`src/rtl/pc_gen_pkg.sv`:
```
// Shared types and constants for the program-counter generator.
// Optional static prediction is enabled with the PCGEN_BTFN_EN macro.
package pc_gen_pkg;

  typedef enum logic [1:0] {
    BOOT = 2'd0,
    RUN  = 2'd1,
    HOLD = 2'd2
  } pc_state_e;

  localparam logic [6:0]  OPC_BRANCH       = 7'b1100011;
  localparam logic [6:0]  OPC_JAL          = 7'b1101111;
  localparam logic [31:0] NOP_INSTR        = 32'h0000_0013;
  localparam logic [31:0] DEF_RESET_VECTOR = 32'h0000_0000;
  localparam logic [31:0] DEF_TRAP_VECTOR  = 32'h0000_0100;

  function automatic logic is_misaligned(input logic [31:0] addr);
    return addr[1:0] != 2'b00;
  endfunction

endpackage

```
`src/rtl/pcgen_btfn_pred.sv`:
```
// Static backward-taken/forward-not-taken predictor: decodes B/J immediates
// and forms the predicted target relative to the fetched instruction's PC.
import pc_gen_pkg::*;

module pcgen_btfn_pred (
  input  logic [31:0] if_pc,
  input  logic [31:0] if_instr,
  output logic        taken,
  output logic [31:0] target
);

  logic [31:0] b_imm;
  logic [31:0] j_imm;
  logic        is_branch;
  logic        is_jal;

  assign b_imm = {{20{if_instr[31]}}, if_instr[7], if_instr[30:25], if_instr[11:8], 1'b0};
  assign j_imm = {{12{if_instr[31]}}, if_instr[19:12], if_instr[20], if_instr[30:21], 1'b0};

  assign is_branch = (if_instr[6:0] == OPC_BRANCH);
  assign is_jal    = (if_instr[6:0] == OPC_JAL);

  // Only backward branches (negative offset) are predicted taken; JAL always is.
  always_comb begin
    taken  = 1'b0;
    target = if_pc;
    if (is_jal) begin
      taken  = 1'b1;
      target = if_pc + j_imm;
    end else if (is_branch && if_instr[31]) begin
      taken  = 1'b1;
      target = if_pc + b_imm;
    end
  end

endmodule

```
`src/rtl/pc_gen.sv`:
```
// Program-counter generator: trap > redirect > prediction > pc+4, with stall
// absorption of redirects. Define PCGEN_BTFN_EN for static BTFN prediction.
import pc_gen_pkg::*;

module pc_gen #(
  parameter logic [31:0] RESET_VECTOR = DEF_RESET_VECTOR,
  parameter logic [31:0] TRAP_VECTOR  = DEF_TRAP_VECTOR
) (
  input  logic        clk,
  input  logic        rst,
  input  logic        if_stall,
  input  logic        redirect_valid,
  input  logic [31:0] redirect_target,
  input  logic        trap_valid,
  input  logic [31:0] trap_target,
  input  logic [31:0] if_pc,
  input  logic [31:0] if_instr,
  output logic [31:0] pc,
  output logic        flush,
  output logic        misalign_err,
  output logic        pred_taken
);

  pc_state_e   state, state_next;
  logic [31:0] pc_next;
  logic        flush_next;
  logic        misalign_next;
  logic        pend_valid, pend_valid_next;
  logic [31:0] pend_target, pend_target_next;

  logic        event_valid;
  logic [31:0] event_target;
  logic        take_jump;
  logic [31:0] jump_target;
  logic        pred_hit;
  logic [31:0] pred_target;

`ifdef PCGEN_BTFN_EN
  pcgen_btfn_pred u_pred (
    .if_pc   (if_pc),
    .if_instr(if_instr),
    .taken   (pred_hit),
    .target  (pred_target)
  );
`else
  logic unused_fetch;
  assign unused_fetch = ^{if_pc, if_instr};
  assign pred_hit     = 1'b0;
  assign pred_target  = 32'h0000_0000;
`endif

  assign event_valid  = trap_valid | redirect_valid;
  assign event_target = trap_valid ? trap_target : redirect_target;

  always_comb begin
    state_next       = state;
    pc_next          = pc;
    flush_next       = 1'b0;
    misalign_next    = 1'b0;
    pend_valid_next  = pend_valid;
    pend_target_next = pend_target;
    take_jump        = 1'b0;
    jump_target      = pc;
    pred_taken       = 1'b0;

    case (state)
      BOOT: begin
        if (event_valid) begin
          pend_valid_next  = 1'b1;
          pend_target_next = event_target;
          state_next       = HOLD;
        end else begin
          state_next = RUN;
        end
      end
      RUN: begin
        if (if_stall) begin
          if (event_valid) begin
            pend_valid_next  = 1'b1;
            pend_target_next = event_target;
            state_next       = HOLD;
          end
        end else if (event_valid) begin
          take_jump   = 1'b1;
          jump_target = event_target;
        end else if (pred_hit) begin
          take_jump   = 1'b1;
          jump_target = pred_target;
          pred_taken  = 1'b1;
        end else begin
          pc_next = pc + 32'd4;
        end
      end
      HOLD: begin
        // Latest event wins while stalled; a same-cycle event beats the pending one on release.
        if (if_stall) begin
          if (event_valid) begin
            pend_target_next = event_target;
          end
        end else begin
          take_jump       = 1'b1;
          jump_target     = event_valid ? event_target : pend_target;
          pend_valid_next = 1'b0;
          state_next      = RUN;
        end
      end
      default: state_next = BOOT;
    endcase

    if (take_jump) begin
      flush_next = 1'b1;
      if (is_misaligned(jump_target)) begin
        pc_next       = TRAP_VECTOR;
        misalign_next = 1'b1;
      end else begin
        pc_next = jump_target;
      end
    end
  end

  always_ff @(posedge clk) begin
    if (rst) begin
      state        <= BOOT;
      pc           <= RESET_VECTOR;
      flush        <= 1'b0;
      misalign_err <= 1'b0;
      pend_valid   <= 1'b0;
      pend_target  <= 32'h0000_0000;
    end else begin
      state        <= state_next;
      pc           <= pc_next;
      flush        <= flush_next;
      misalign_err <= misalign_next;
      pend_valid   <= pend_valid_next;
      pend_target  <= pend_target_next;
    end
  end

endmodule
```
`config.mk`:
```
export PLATFORM = asap7
export DESIGN_NAME = pc_gen
export DESIGN_NICKNAME = d
export VERILOG_FILES = /design/src/rtl/pc_gen_pkg.sv /design/src/rtl/pcgen_btfn_pred.sv /design/src/rtl/pc_gen.sv
export SDC_FILE = /design/constraint.sdc
export NUM_CORES = 1
export LEC_CHECK = 0
export ABC_AREA = 1
export BUFFER_PORTS_ARGS = -buffer_cell BUFx2_ASAP7_75t_R
export CORE_UTILIZATION = 49
export CORNER = WC
export CTS_CLUSTER_DIAMETER = 15
export DETAILED_ROUTE_END_ITERATION = 10
export HOLD_SLACK_MARGIN = 5.0
export PLACE_DENSITY_LB_ADDON = 0.1
export SYNTH_ARGS = -nofsm -noshare
export SYNTH_HDL_FRONTEND = slang
export SYNTH_SLANG_ARGS = --single-unit
```
`constraint.sdc`:
```
# times in ps, capacitances in fF
create_clock -name clk -period 422 [get_ports clk]
set_clock_uncertainty 10 [all_clocks]
set_input_delay 63.3 -clock clk [delete_from_list [all_inputs] [get_ports clk]]
set_output_delay 63.3 -clock clk [all_outputs]
set_load 3 [all_outputs]
```
## Word-level counts from Yosys, hierarchy flattened

Cells that the tools add are included.
W data, S select, Z words.

- Input bits: 133
- Output and inout port bits: 35
- Word-level logic and storage cells: 55
- Bits in registers: 68

- Reductions and logical operators: 11
- Eq/ne operators: 11
- Add/sub/neg operators: 1
- Muxes and demuxes: 24
- Bitwise logic cells: 2

Operators with widths:

| operator | count |
|---|---|
| $mux W32 | 11 |
| $pmux W32 S2 | 2 |
| $add A32 B3 Y32 const B | 1 |
| $mux W2 | 4 |
| $reduce_and A7 Y1 | 1 |
| $ne A2 B1 Y1 const B | 3 |
| $ne A2 B2 Y1 const B | 3 |
| $ne A3 B3 Y1 const B | 2 |
| $pmux W2 S3 | 1 |
| $reduce_and A3 Y1 | 2 |
| $reduce_bool A2 Y1 | 3 |
| $mux W1 | 5 |
| $ne A4 B4 Y1 const B | 1 |
| $reduce_or A2 Y1 | 2 |
| $reduce_bool A3 Y1 | 1 |
| $eq A2 B1 Y1 const B | 1 |
| $eq A2 B2 Y1 const B | 1 |
| $logic_not A2 Y1 | 1 |
| $pmux W1 S2 | 1 |
| $reduce_and A2 Y1 | 1 |
| $not A1 Y1 | 1 |
| $or A1 B1 Y1 | 1 |

## Logic depth before layout (Yosys ltp)

Gate-level depths: netlist of the first run.

- Depth after elaboration: 7
- Depth in mapped cells: 10
- Depth with buffers taken out: 9

## Worst setup path after synthesis of the first run

No wires, ideal clock.

- Path type: flip-flop to flip-flop
- From: register state[1]
- To: register pc[9]
- Cell stages (with the launch flop): 11
- Buffers on the path: 1
- Arrival: 394.1 ps
- Required time: 382.0 ps
- Setup time: 30.0 ps
- Period minus slack after synthesis: 434.2 ps
- Setup slack: -12.2 ps
- Cell sequence: DFFHQNx1 INVx2 NAND2x2 NOR2x2 INVx2 NAND2x1 NAND2x1 BUFx3 OAI21x1 AO21x1 AOI21x1

- Longest elaborated chain between the ends: 5
- Elaborated cells between the ends (all ways): 15
- Those cells by class: eq/ne (7); mux (4); reduce/logical (4)

RTL lines:

| item | RTL line | source |
|---|---|---|
| start, declared | pc_gen.sv:24 | `pc_state_e state, state_next;` |
| start signal, assigned | pc_gen.sv:130 | `state <= state_next;` |
| $eq A2 B2 Y1 or $eq A2 B1 Y1 (tied branches) | n/a |  |
| $pmux W32 S2 | pc_gen.sv:66 | `case (state)` |
| $reduce_bool A2 Y1 | pc_gen_pkg.sv:18 | `return addr[1:0] != 2'b00;` |
| $ne A4 B4 Y1 (no line), or another cell as far along | n/a |  |
| $reduce_and A7 Y1 (no line) or $mux W32 (tied branches) | n/a |  |
| end signal, assigned | pc_gen.sv:131 | `pc <= pc_next;` |
| end, declared | pc_gen.sv:18 | `output logic [31:0] pc,` |

Parallel ways exist; a longest one is shown, timed or not.
A chain may end at the register's enable or synchronous reset.

## Worst setup path in the final report of the first run

- From: register state[0]
- To: register pc[8]

Same word-level chain as after synthesis.

==> impl_metrics.json, run 1 <==
{
  "max_freq_ghz": 2.42,
  "cts_sinks": 66,
  "grt_use_total_pct": 9.86,
  "post-route-period-util_pct": 97.8,
  "wire_per_inst_um": 1.85,
  "hold_slack_ps": 21.8,
  "syn2layout_area_growth_pct": 18.4,
  "crit_path_start_kind": "register",
  "h-tree-depth": 3,
  "yosysWarnings": 1,
  "dpl.hpwl_um": 1350,
  "fillCellCount": 871,
  "clk_pin_slew_ps": 35,
  "drive_gt1_share_pct": 38.6,
  "yosysSeqAreaShare_pct": 25.4,
  "slowest_delay_ps": 105,
  "ant_nets": 0,
  "clockRootBuffer": "BUFx4",
  "critPathMaxFanout": 7,
  "reg2reg_from": "state[0]$_SDFFE_PP0P_",
  "grt_pass1_vias": 5704,
  "hp-class": "in2reg",
  "grt.m3_usage_pct": 18.4,
  "slowest_stage": "DFFHQNx1",
  "cp_cell_sequence": "INVx1 > AND3x2 > NOR2x2 > BUFx6f > AOI21x1 > BUFx2 > NOR3x1 > AOI21x1",
  "setup_viol": 0,
  "cp_common_cell": "AOI21x1",
  "insertion_delay_ps": 93,
  "relSlewSlack_pct": 37.6,
  "grt_use_m2_pct": 23.9,
  "worstReg2RegEnd": "pc[8]$_SDFFE_PP0P_",
  "tightest_slew_ps": 200,
  "numCtsBuffers": 9,
  "synth-main-ff-cell": "DFFHQNx1",
  "cts_hold_buf": 0,
  "grt.busiest_layer": "M2",
  "crit_type": "reg2reg",
  "ir_worst_vdd_v": 0.00162,
  "initial_utilization_pct": 50.5,
  "synth_seq_cells": 66,
  "cp.required_ps": 482,
  "r2r_slack_ps": 9,
  "cts_tree": "done",
  "synth_cell_types": 28,
  "synthCells": 684,
  "worst-path-buf-inv": 3,
  "path_delay_family": "buffers and inverters",
  "status": "completed",
  "p_leak_nw": 1090,
  "fp.dieW_um": 14.4,
  "hold_violations": 0,
  "multiInputGateArea_sq_um": 49.2,
  "vias": 6126,
  "end_kind": "register",
  "nets": 947,
  "p_per_area_nw_per_um2": 5040,
  "worstPathArrival_ps": 473,
  "finalMaxSlewViolations": 0,
  "hold_start": "redirect_target[3]",
  "regArea_sq_um": 19.2,
  "row_count": 45,
  "cp.depth": 8,
  "die_area_sq_um": 208,
  "first_pass_iters": 3,
  "maxCapViolations": 0,
  "reg2reg_depth": 8,
  "place_congestion": 0.553,
  "whs_endpoint": "pend_target[3]$_SDFFE_PP0P_",
  "syn_area_sq_um": 75.8,
  "clk_path_buf_depth": 2,
  "dieHeight_um": 14.4,
  "coreArea_sq_um": 150,
  "ios": 168,
  "grt_max_degree": 29,
  "port-buffer-count": 100,
  "drt_iter0_markers": 77,
  "viasPerCell": 6.75,
  "total_power_w": 0.000453,
  "diodes": 0,
  "hold_depth": 4,
  "place_area_sq_um": 87.0,
  "gr-usage-m4_pct": 2.62,
  "synthArstFlopShare_pct": 0,
  "drc": 0,
  "syn_avg_cell_area_sq_um": 0.111,
  "min_period_ps": 413,
  "routed_wl_um": 1680,
  "grt_pass1_wl_um": 2680,
  "final_area_sq_um": 89.8,
  "grt_overflow": 0
}
==> cells in the mapped netlist, types with 2 or more instances <==
| master | n | area share, % |
|---|---|---|
| NOR2x1 | 56 | 6.5 |
| OA211x2 | 2 | 0.31 |
| BUFx3 | 5 | 0.58 |
| NAND3x1 | 15 | 3.2 |
| BUFx6f | 4 | 0.77 |
| OA21x2 | 69 | 9.3 |
| BUFx2 | 32 | 3.1 |
| OR3x1 | 10 | 1.2 |
| AND3x1 | 7 | 0.81 |
| AO21x1 | 91 | 11 |
| INVx1 | 81 | 4.7 |
| NAND2x1 | 69 | 8.0 |
| DFFHQNx1 | 66 | 25 |
| NAND2x2 | 5 | 0.96 |
| AND2x2 | 49 | 5.7 |
| NOR3x1 | 3 | 0.63 |
| AOI21x1 | 78 | 12 |
| NOR2x2 | 4 | 0.77 |
| OAI21x1 | 25 | 3.8 |
| AOI22x1 | 2 | 0.38 |
| INVx2 | 4 | 0.31 |
==> flip-flops by register name, summed over array words and instances, names as in the netlist <==
name / flops
pend_target: 32
pc: 30
state: 2
flush: 1
misalign_err: 1
==> cell families after synthesis <==
| group | Yosys count | synth area share [%] |
|---|---|---|
| compound gates | 268 | 36.5 |
| simple gates | 219 | 27.8 |
| buf+inv | 128 | 9.85 |
| flops | 66 | 25.4 |
| xor+xnor | 2 | 0.423 |
| other cells | 1 | 0.0577 |
==> layout make-up <==
class	count	share of cell area, %
flip-flops and latches	66	21.4
clock buffers	15	2.05
inverters	86	4.32
repair buffers	159	14.4
multi-input cells	489	54.8
well taps	90	2.92
tie cells	3	0.146
==> routing by layer <==
layer	wire (um)	vias up
M1	-	2490
M2	710	3256
M3	762	320
M4	148	60
M5	55	0
M6	0	0
M7	0	-
==> worst max-delay path by stage <==
stage,to,startpoint
floorplan,pend_target[20]$_SDFFE_PP0P_,state[1]$_SDFFE_PP0P_
global placement,pend_target[28]$_SDFFE_PP0P_,state[1]$_SDFFE_PP0P_
detailed placement,pend_target[30]$_SDFFE_PP0P_,state[1]$_SDFFE_PP0P_
CTS,pend_target[1]$_SDFFE_PP0P_,state[0]$_SDFFE_PP0P_
global route,pc[8]$_SDFFE_PP0P_,state[0]$_SDFFE_PP0P_
finish,pc[8]$_SDFFE_PP0P_,state[0]$_SDFFE_PP0P_
==> layout by cell type (no fill, tap or decap), drive strengths merged <==
| cell | netlist | routed |
|---|---|---|
| NAND3 | 15 | 15 |
| AOI21 | 78 | 78 |
| NOR3 | 3 | 3 |
| TIELO | 1 | 3 |
| OA211 | 2 | 2 |
| BUF | 42 | 174 |
| AOI22 | 2 | 2 |
| AO21 | 91 | 91 |
| INV | 86 | 86 |
| AO22 | 1 | 1 |
| NOR2 | 60 | 60 |
| NAND2 | 74 | 74 |
| AND3 | 7 | 7 |
| XNOR2 | 1 | 1 |
| OA21 | 69 | 69 |
| OAI21 | 25 | 25 |
| OR3 | 10 | 10 |
| XOR2 | 1 | 1 |
| AND2 | 50 | 50 |
| DFFHQN | 66 | 66 |
==> power by group <==
part | internal, W | switching [W]
Combinational | 0.0000738 | 0.0000830
Clock | 0.0000616 | 0.0000521
Sequential | 0.000168 | 0.0000130
Total | 0.000303 | 0.000148
==> worst min-delay path: stages <==
cell     delay, ps
BUFx2           24
OAI21x1         19
OA21x2          27
AOI21x1         14
==> through the flow <==
stage / worst slack [ps] / instances / utilization [%] / TNS [ps]
global placement: -12.8 / 886 / 57.9 / -74.5
global route: -0.251 / 908 / 59.8 / -0.352
floorplan: -3.90 / 686 / - / -21.1
CTS: 0.00938 / 902 / 59.3 / 0
detailed placement: -14.3 / 886 / 57.9 / -121
finish: 9.47 / 908 / 59.8 / 0
==> timing repair <==
action                                  in CTS  in global routing
pin swaps                                    0                  3
setup buffers                                1                  6
resized for setup                            3                  8
endpoints found under the setup margin      17                 35
Note: power is estimated with default switching activity, not from simulation.
==> run 2, diff against run 1 <==
Settings changed: BUFFER_PORTS_ARGS -buffer_cell BUFx2_ASAP7_75t_R to default, CORE_UTILIZATION 49 to 50, CTS_BUF_LIST from default to BUFx8_ASAP7_75t_R, DONT_BUFFER_PORTS from default to 1.
Clock period 422 ps to 430 ps, I/O delays scaled along.
==> run 2 against run 1 <==
The run now ends with hold timing unresolved; critical path depth stayed put; non-clock buffer count down 87; register-to-register slack about the same; global-route usage grew 0.34 points; worst setup slack got worse by 0.82 ps; flip-flop and latch count stayed put; final cell count shrank 9.5%; sequential power is essentially flat; critical endpoint is now pend_target[23]$_SDFFE_PP0P_; largest cell class unchanged; highest routed layer unchanged.
==> impl_metrics.json, run 2 (synthesis gave the netlist of run 1 again) <==
{
  "critPathMaxFanout": 31,
  "reg2reg_depth": 8,
  "viasPerCell": 7.07,
  "maxCapViolations": 0,
  "cp.required_ps": 478,
  "fillCellCount": 870,
  "tightest_slew_ps": 196,
  "grt_pass1_vias": 5480,
  "finalMaxSlewViolations": 0,
  "clockRootBuffer": "BUFx8",
  "p_per_area_nw_per_um2": 5270,
  "slowest_delay_ps": 106,
  "cp-endpoint": "pend_target[23]$_SDFFE_PP0P_",
  "hp-class": "in2reg",
  "reg.largest.list": "pend_target x32, pc x30, state x2",
  "place_area_sq_um": 79.0,
  "first_pass_iters": 4,
  "diodes": 0,
  "total_power_w": 0.000441,
  "largest_reg_flops": 32,
  "cp_cell_sequence": "INVx1 > AND3x2 > NOR2x2 > OA21x2 > BUFx12f > AO21x1 > AOI21x1 > BUFx2",
  "ir_worst_vdd_v": 0.00163,
  "clk_pin_slew_ps": 22,
  "hold_violations": 16,
  "drt_iter0_markers": 113,
  "final_core_util_pct": 56.2,
  "grt_use_total_pct": 10.2,
  "insertion_delay_ps": 75,
  "numCtsBuffers": 9,
  "final_area_sq_um": 83.7,
  "grt_max_degree": 50,
  "multiInputGateArea_sq_um": 49.2,
  "grt_overflow": 0,
  "coreArea_sq_um": 149,
  "p_leak_nw": 992,
  "ios": 168,
  "m2Wirelength_um": 708,
  "syn2layout_area_growth_pct": 10.5,
  "final_common_cell": "AO21x1",
  "nets": 860,
  "vias": 5808,
  "rsz0062_at_grt": "yes",
  "m3_length_um": 786,
  "fp.dieW_um": 14.3,
  "status": "finished with violations",
  "die_area_sq_um": 205,
  "drc": 0,
  "cts_tree": "done",
  "place_congestion": 0.568,
  "worstPathArrival_ps": 470,
  "ant_nets": 0,
  "r2r_slack_ps": 9,
  "wire_per_inst_um": 2.08,
  "grt_pass1_wl_um": 2690,
  "port-buffer-count": 0,
  "max_freq_ghz": 2.37,
  "crit_type": "reg2reg",
  "hold_start": "rst",
  "end_kind": "register",
  "setup_slack_ps": 8.65,
  "failed_checks": "hold timing",
  "setup_viol": 0,
  "dpl.hpwl_um": 1330,
  "slowest_stage": "DFFHQNx1",
  "drive_gt1_share_pct": 31.1,
  "initial_utilization_pct": 50.9,
  "critPathLaunch": "state[0]$_SDFFE_PP0P_",
  "hold_slack_ps": -30.7,
  "reg2reg_from": "state[0]$_SDFFE_PP0P_",
  "post-place-ws_ps": -8.90,
  "worstReg2RegEnd": "pend_target[23]$_SDFFE_PP0P_",
  "crit_path_start_kind": "register",
  "regMostFlops": "pend_target",
  "clk_path_buf_depth": 2,
  "routed_wl_um": 1710,
  "relSlewSlack_pct": 38.7,
  "wl_m4_um": 160,
  "regArea_sq_um": 19.2,
  "h-tree-depth": 3,
  "min_period_ps": 421,
  "cts_sinks": 66,
  "post-route-period-util_pct": 98.0,
  "dieHeight_um": 14.3,
  "layout_common_cells": "AO21x1 (91), INVx1 (82), AOI21x1 (78)",
  "row_count": 45
}
-- run 2: worst max-delay path: cells and delay by family (launching register included) --
kind / cells / cell delay, ps
AOI/OAI and AO/OA: 3 / 106
buffers and inverters: 3 / 97
DFF: 1 / 106
and+or+nand+nor: 2 / 72
-- run 2: per-stage QoR --
| stage | hold slack (ps) | std cells | setup TNS, ps |
|---|---|---|---|
| 6_report | -30.7 | 822 | 0 |
| 5_1_grt | -33.3 | 822 | -6.86 |
| 3_5_place_dp | 51.9 | 778 | -9.43 |
| 3_3_place_gp | 52.1 | 778 | -1.85 |
| 4_1_cts | -32.2 | 814 | 0 |
| 2_1_floorplan | 84.5 | 686 | 0 |
-- run 2: repair_timing --
item / CTS / global route
endpoints found under the setup margin: 1 / 18
resized for setup: 1 / 9
endpoints found under the hold margin: 49 / 29
setup buffers: 0 / 1
pin swaps: 0 / 1
hold buffers: 20 / 7
-- run 2: worst min path at each step --
stage                              endpoint  slack [ps]  cells after the start
6_report                 pc[2]$_SDFFE_PP0P_         -31                      1
3_5_place_dp             pc[2]$_SDFFE_PP0P_          52                      1
3_3_place_gp             pc[2]$_SDFFE_PP0P_          52                      1
4_1_cts                  pc[2]$_SDFFE_PP0P_         -32                      1
2_1_floorplan  pend_target[13]$_SDFFE_PP0P_          84                      2
5_1_grt                  pc[2]$_SDFFE_PP0P_         -33                      1
-- run 2: report_power, final --
| part | total (W) | switching [W] | internal, W |
|---|---|---|---|
| registers | 0.000179 | 0.0000127 | 0.000166 |
| clock network | 0.000123 | 0.0000529 | 0.0000698 |
| logic | 0.000140 | 0.0000756 | 0.0000634 |
| total | 0.000441 | 0.000141 | 0.000299 |
-- run 2: per-layer routing --
layer,track usage [%],part of all wire [%]
M6,0,0
M3,19.5,46
M5,3.15,3.3
M7,0,0
M4,3.33,9.4
M2,23.7,41
-- run 2: layout make-up --
class	instances	area share, %
Multi-Input combinational cell	489	58.8
Sequential cell	66	23.0
Timing Repair Buffer	72	7.66
Inverter	86	4.65
Tap cell	90	3.13
Clock buffer	11	2.30
Clock inverter	5	0.313
Tie cell	3	0.157
==> run 3, diff against run 2 <==
Settings changed: PLACE_DENSITY from default to 0.78, PLACE_DENSITY_LB_ADDON 0.1 to default.
==> run 3 against run 2 <==
The flow now finishes without violations; cell area decreased by 3.7%; critical path depth decreased by 1; sequential share of layout area increased by 0.89 points; total power decreased by 3.0%; largest cell class unchanged; sequential power about the same; critical endpoint is now pend_target[2]$_SDFFE_PP0P_; global-route usage decreased by 0.43 points; first-iteration DRC count increased by 32%; die area unchanged.
==> impl_metrics.json, run 3 (synthesis gave the netlist of run 1 again) <==
{
  "total_power_w": 0.000428,
  "status": "completed",
  "clk_path_buf_depth": 2,
  "drc": 0,
  "fp.dieW_um": 14.3,
  "relSlewSlack_pct": 38.6,
  "cts_tree": "done",
  "whs_endpoint": "pend_target[28]$_SDFFE_PP0P_",
  "reg2reg_from": "state[0]$_SDFFE_PP0P_",
  "hold_depth": 4,
  "maxCapViolations": 0,
  "die_area_sq_um": 205,
  "p_per_area_nw_per_um2": 5310,
  "layout_common_cells": "AO21x1 (91), INVx1 (82), AOI21x1 (78)",
  "ir_worst_vdd_v": 0.00191,
  "insertion_delay_ps": 76,
  "finalMaxSlewViolations": 0,
  "m2Wirelength_um": 632,
  "port-buffer-count": 0,
  "worstPathArrival_ps": 465,
  "hold_start": "trap_target[28]",
  "slowest_delay_ps": 105,
  "r2r_slack_ps": 13,
  "reg.largest.list": "pend_target x32, pc x30, state x2",
  "m3_length_um": 762,
  "dpl.hpwl_um": 1280,
  "regMostFlops": "pend_target",
  "critPathMaxFanout": 10,
  "wire_per_inst_um": 2.07,
  "clockRootBuffer": "BUFx8",
  "end_kind": "register",
  "place_area_sq_um": 77.8,
  "viasPerCell": 7.36,
  "cp_common_cell": "OA21x2",
  "reg2reg_depth": 7,
  "vias": 5776,
  "first_pass_iters": 4,
  "cp.required_ps": 478,
  "finalNonFillerCells": 785,
  "final_common_cell": "AO21x1",
  "setup_viol": 0,
  "routed_wl_um": 1630,
  "hp-class": "in2reg",
  "post-route-period-util_pct": 96.9,
  "place_congestion": 0.552,
  "finalSetupTns_ps": 0,
  "grt_max_degree": 53,
  "coreArea_sq_um": 149,
  "nets": 823,
  "slowest_stage": "DFFHQNx1",
  "clk_pin_slew_ps": 22,
  "tightest_slew_ps": 196,
  "worstReg2RegEnd": "pend_target[2]$_SDFFE_PP0P_",
  "min_period_ps": 417,
  "final_area_sq_um": 80.6,
  "syn2layout_area_growth_pct": 6.33,
  "grt_pass1_vias": 5362,
  "drt_iter0_markers": 149,
  "diodes": 0,
  "grt_pass1_wl_um": 2610,
  "dp.cells": 765,
  "postCtsSetupBuffers": 0,
  "grt_overflow": 0,
  "crit_path_start_kind": "register",
  "cts_sinks": 66,
  "crit_type": "reg2reg",
  "wl_m4_um": 186,
  "cp_cell_sequence": "NAND2x2 > NOR2x2 > NOR2x2 > OA21x2 > BUFx2 > OA21x2 > OA21x2",
  "rsz0062_at_grt": "yes",
  "initial_utilization_pct": 50.9,
  "ant_nets": 0,
  "p_leak_nw": 923,
  "numCtsBuffers": 9,
  "drive_gt1_share_pct": 27.5,
  "h-tree-depth": 3,
  "dieHeight_um": 14.3,
  "hold_slack_ps": 12.3,
  "ios": 168,
  "max_freq_ghz": 2.40,
  "hold_violations": 0,
  "row_count": 45,
  "largest_reg_flops": 32,
  "grt_use_total_pct": 9.77
}
run 3: cell types whose count changed in the layout (fill, tap and decap cells not counted):
cell     change
BUFx10       +2
INVx2        +2
BUFx6f       -4
BUFx12f      -2
BUFx3        -3
INVx3        -1
BUFx2       -32
BUFx5        +1
run 3: layout make-up:
class                      count  area, sq um
clock buffer                  10         1.75
multi-input combinational    489         49.2
tap                           90         2.62
timing repair buffer          35         3.41
clock inverter                 6        0.306
inverter                      86         3.89
fill                         776         68.3
tie                            3        0.131
sequential                    66         19.2
run 3: worst max path at each step:
stage / from / end
2_1_floorplan: state[1]$_SDFFE_PP0P_ / pend_target[20]$_SDFFE_PP0P_
3_3_place_gp: state[0]$_SDFFE_PP0P_ / pc[8]$_SDFFE_PP0P_
3_5_place_dp: state[0]$_SDFFE_PP0P_ / pc[8]$_SDFFE_PP0P_
4_1_cts: state[0]$_SDFFE_PP0P_ / pc[8]$_SDFFE_PP0P_
5_1_grt: state[1]$_SDFFE_PP0P_ / pc[8]$_SDFFE_PP0P_
6_report: state[0]$_SDFFE_PP0P_ / pend_target[2]$_SDFFE_PP0P_
run 3: routing by layer:
layer  part of all wire [%]  vias to the layer above  GRT usage, %
M5                      2.8                        0          2.55
M4                       11                       53          3.67
M7                        0                        -             0
M2                       39                     3110          22.3
M6                        0                        0             0
M3                       47                      370          19.0
M1                        -                     2243             -
run 3: worst max-delay path, delay by kind of cell, from the launching register on:
family | cells | cell delay [ps]
AOI/OAI and AO/OA | 3 | 125
DFF | 1 | 105
and+or+nand+nor | 3 | 101
buffers and inverters | 1 | 55
run 3: per-stage QoR:
stage	util (%)	setup slack, ps
floorplan	-	4.10
global route	54.1	-0.964
CTS	54.0	4.50
finish	54.1	13.1
detailed placement	52.2	-23.3
global placement	52.2	-17.4
run 3: repair_timing:
action,in CTS,in global routing
endpoints found under the setup margin,3,12
hold buffers,4,0
cloned,0,0
endpoints found under the hold margin,48,0
run 3: where the power goes:
part           total [W]  switching [W]  internal [W]
Clock           0.000117      0.0000533     0.0000639
Sequential      0.000179      0.0000128      0.000166
Combinational   0.000132      0.0000748     0.0000562
Total           0.000428       0.000141      0.000286
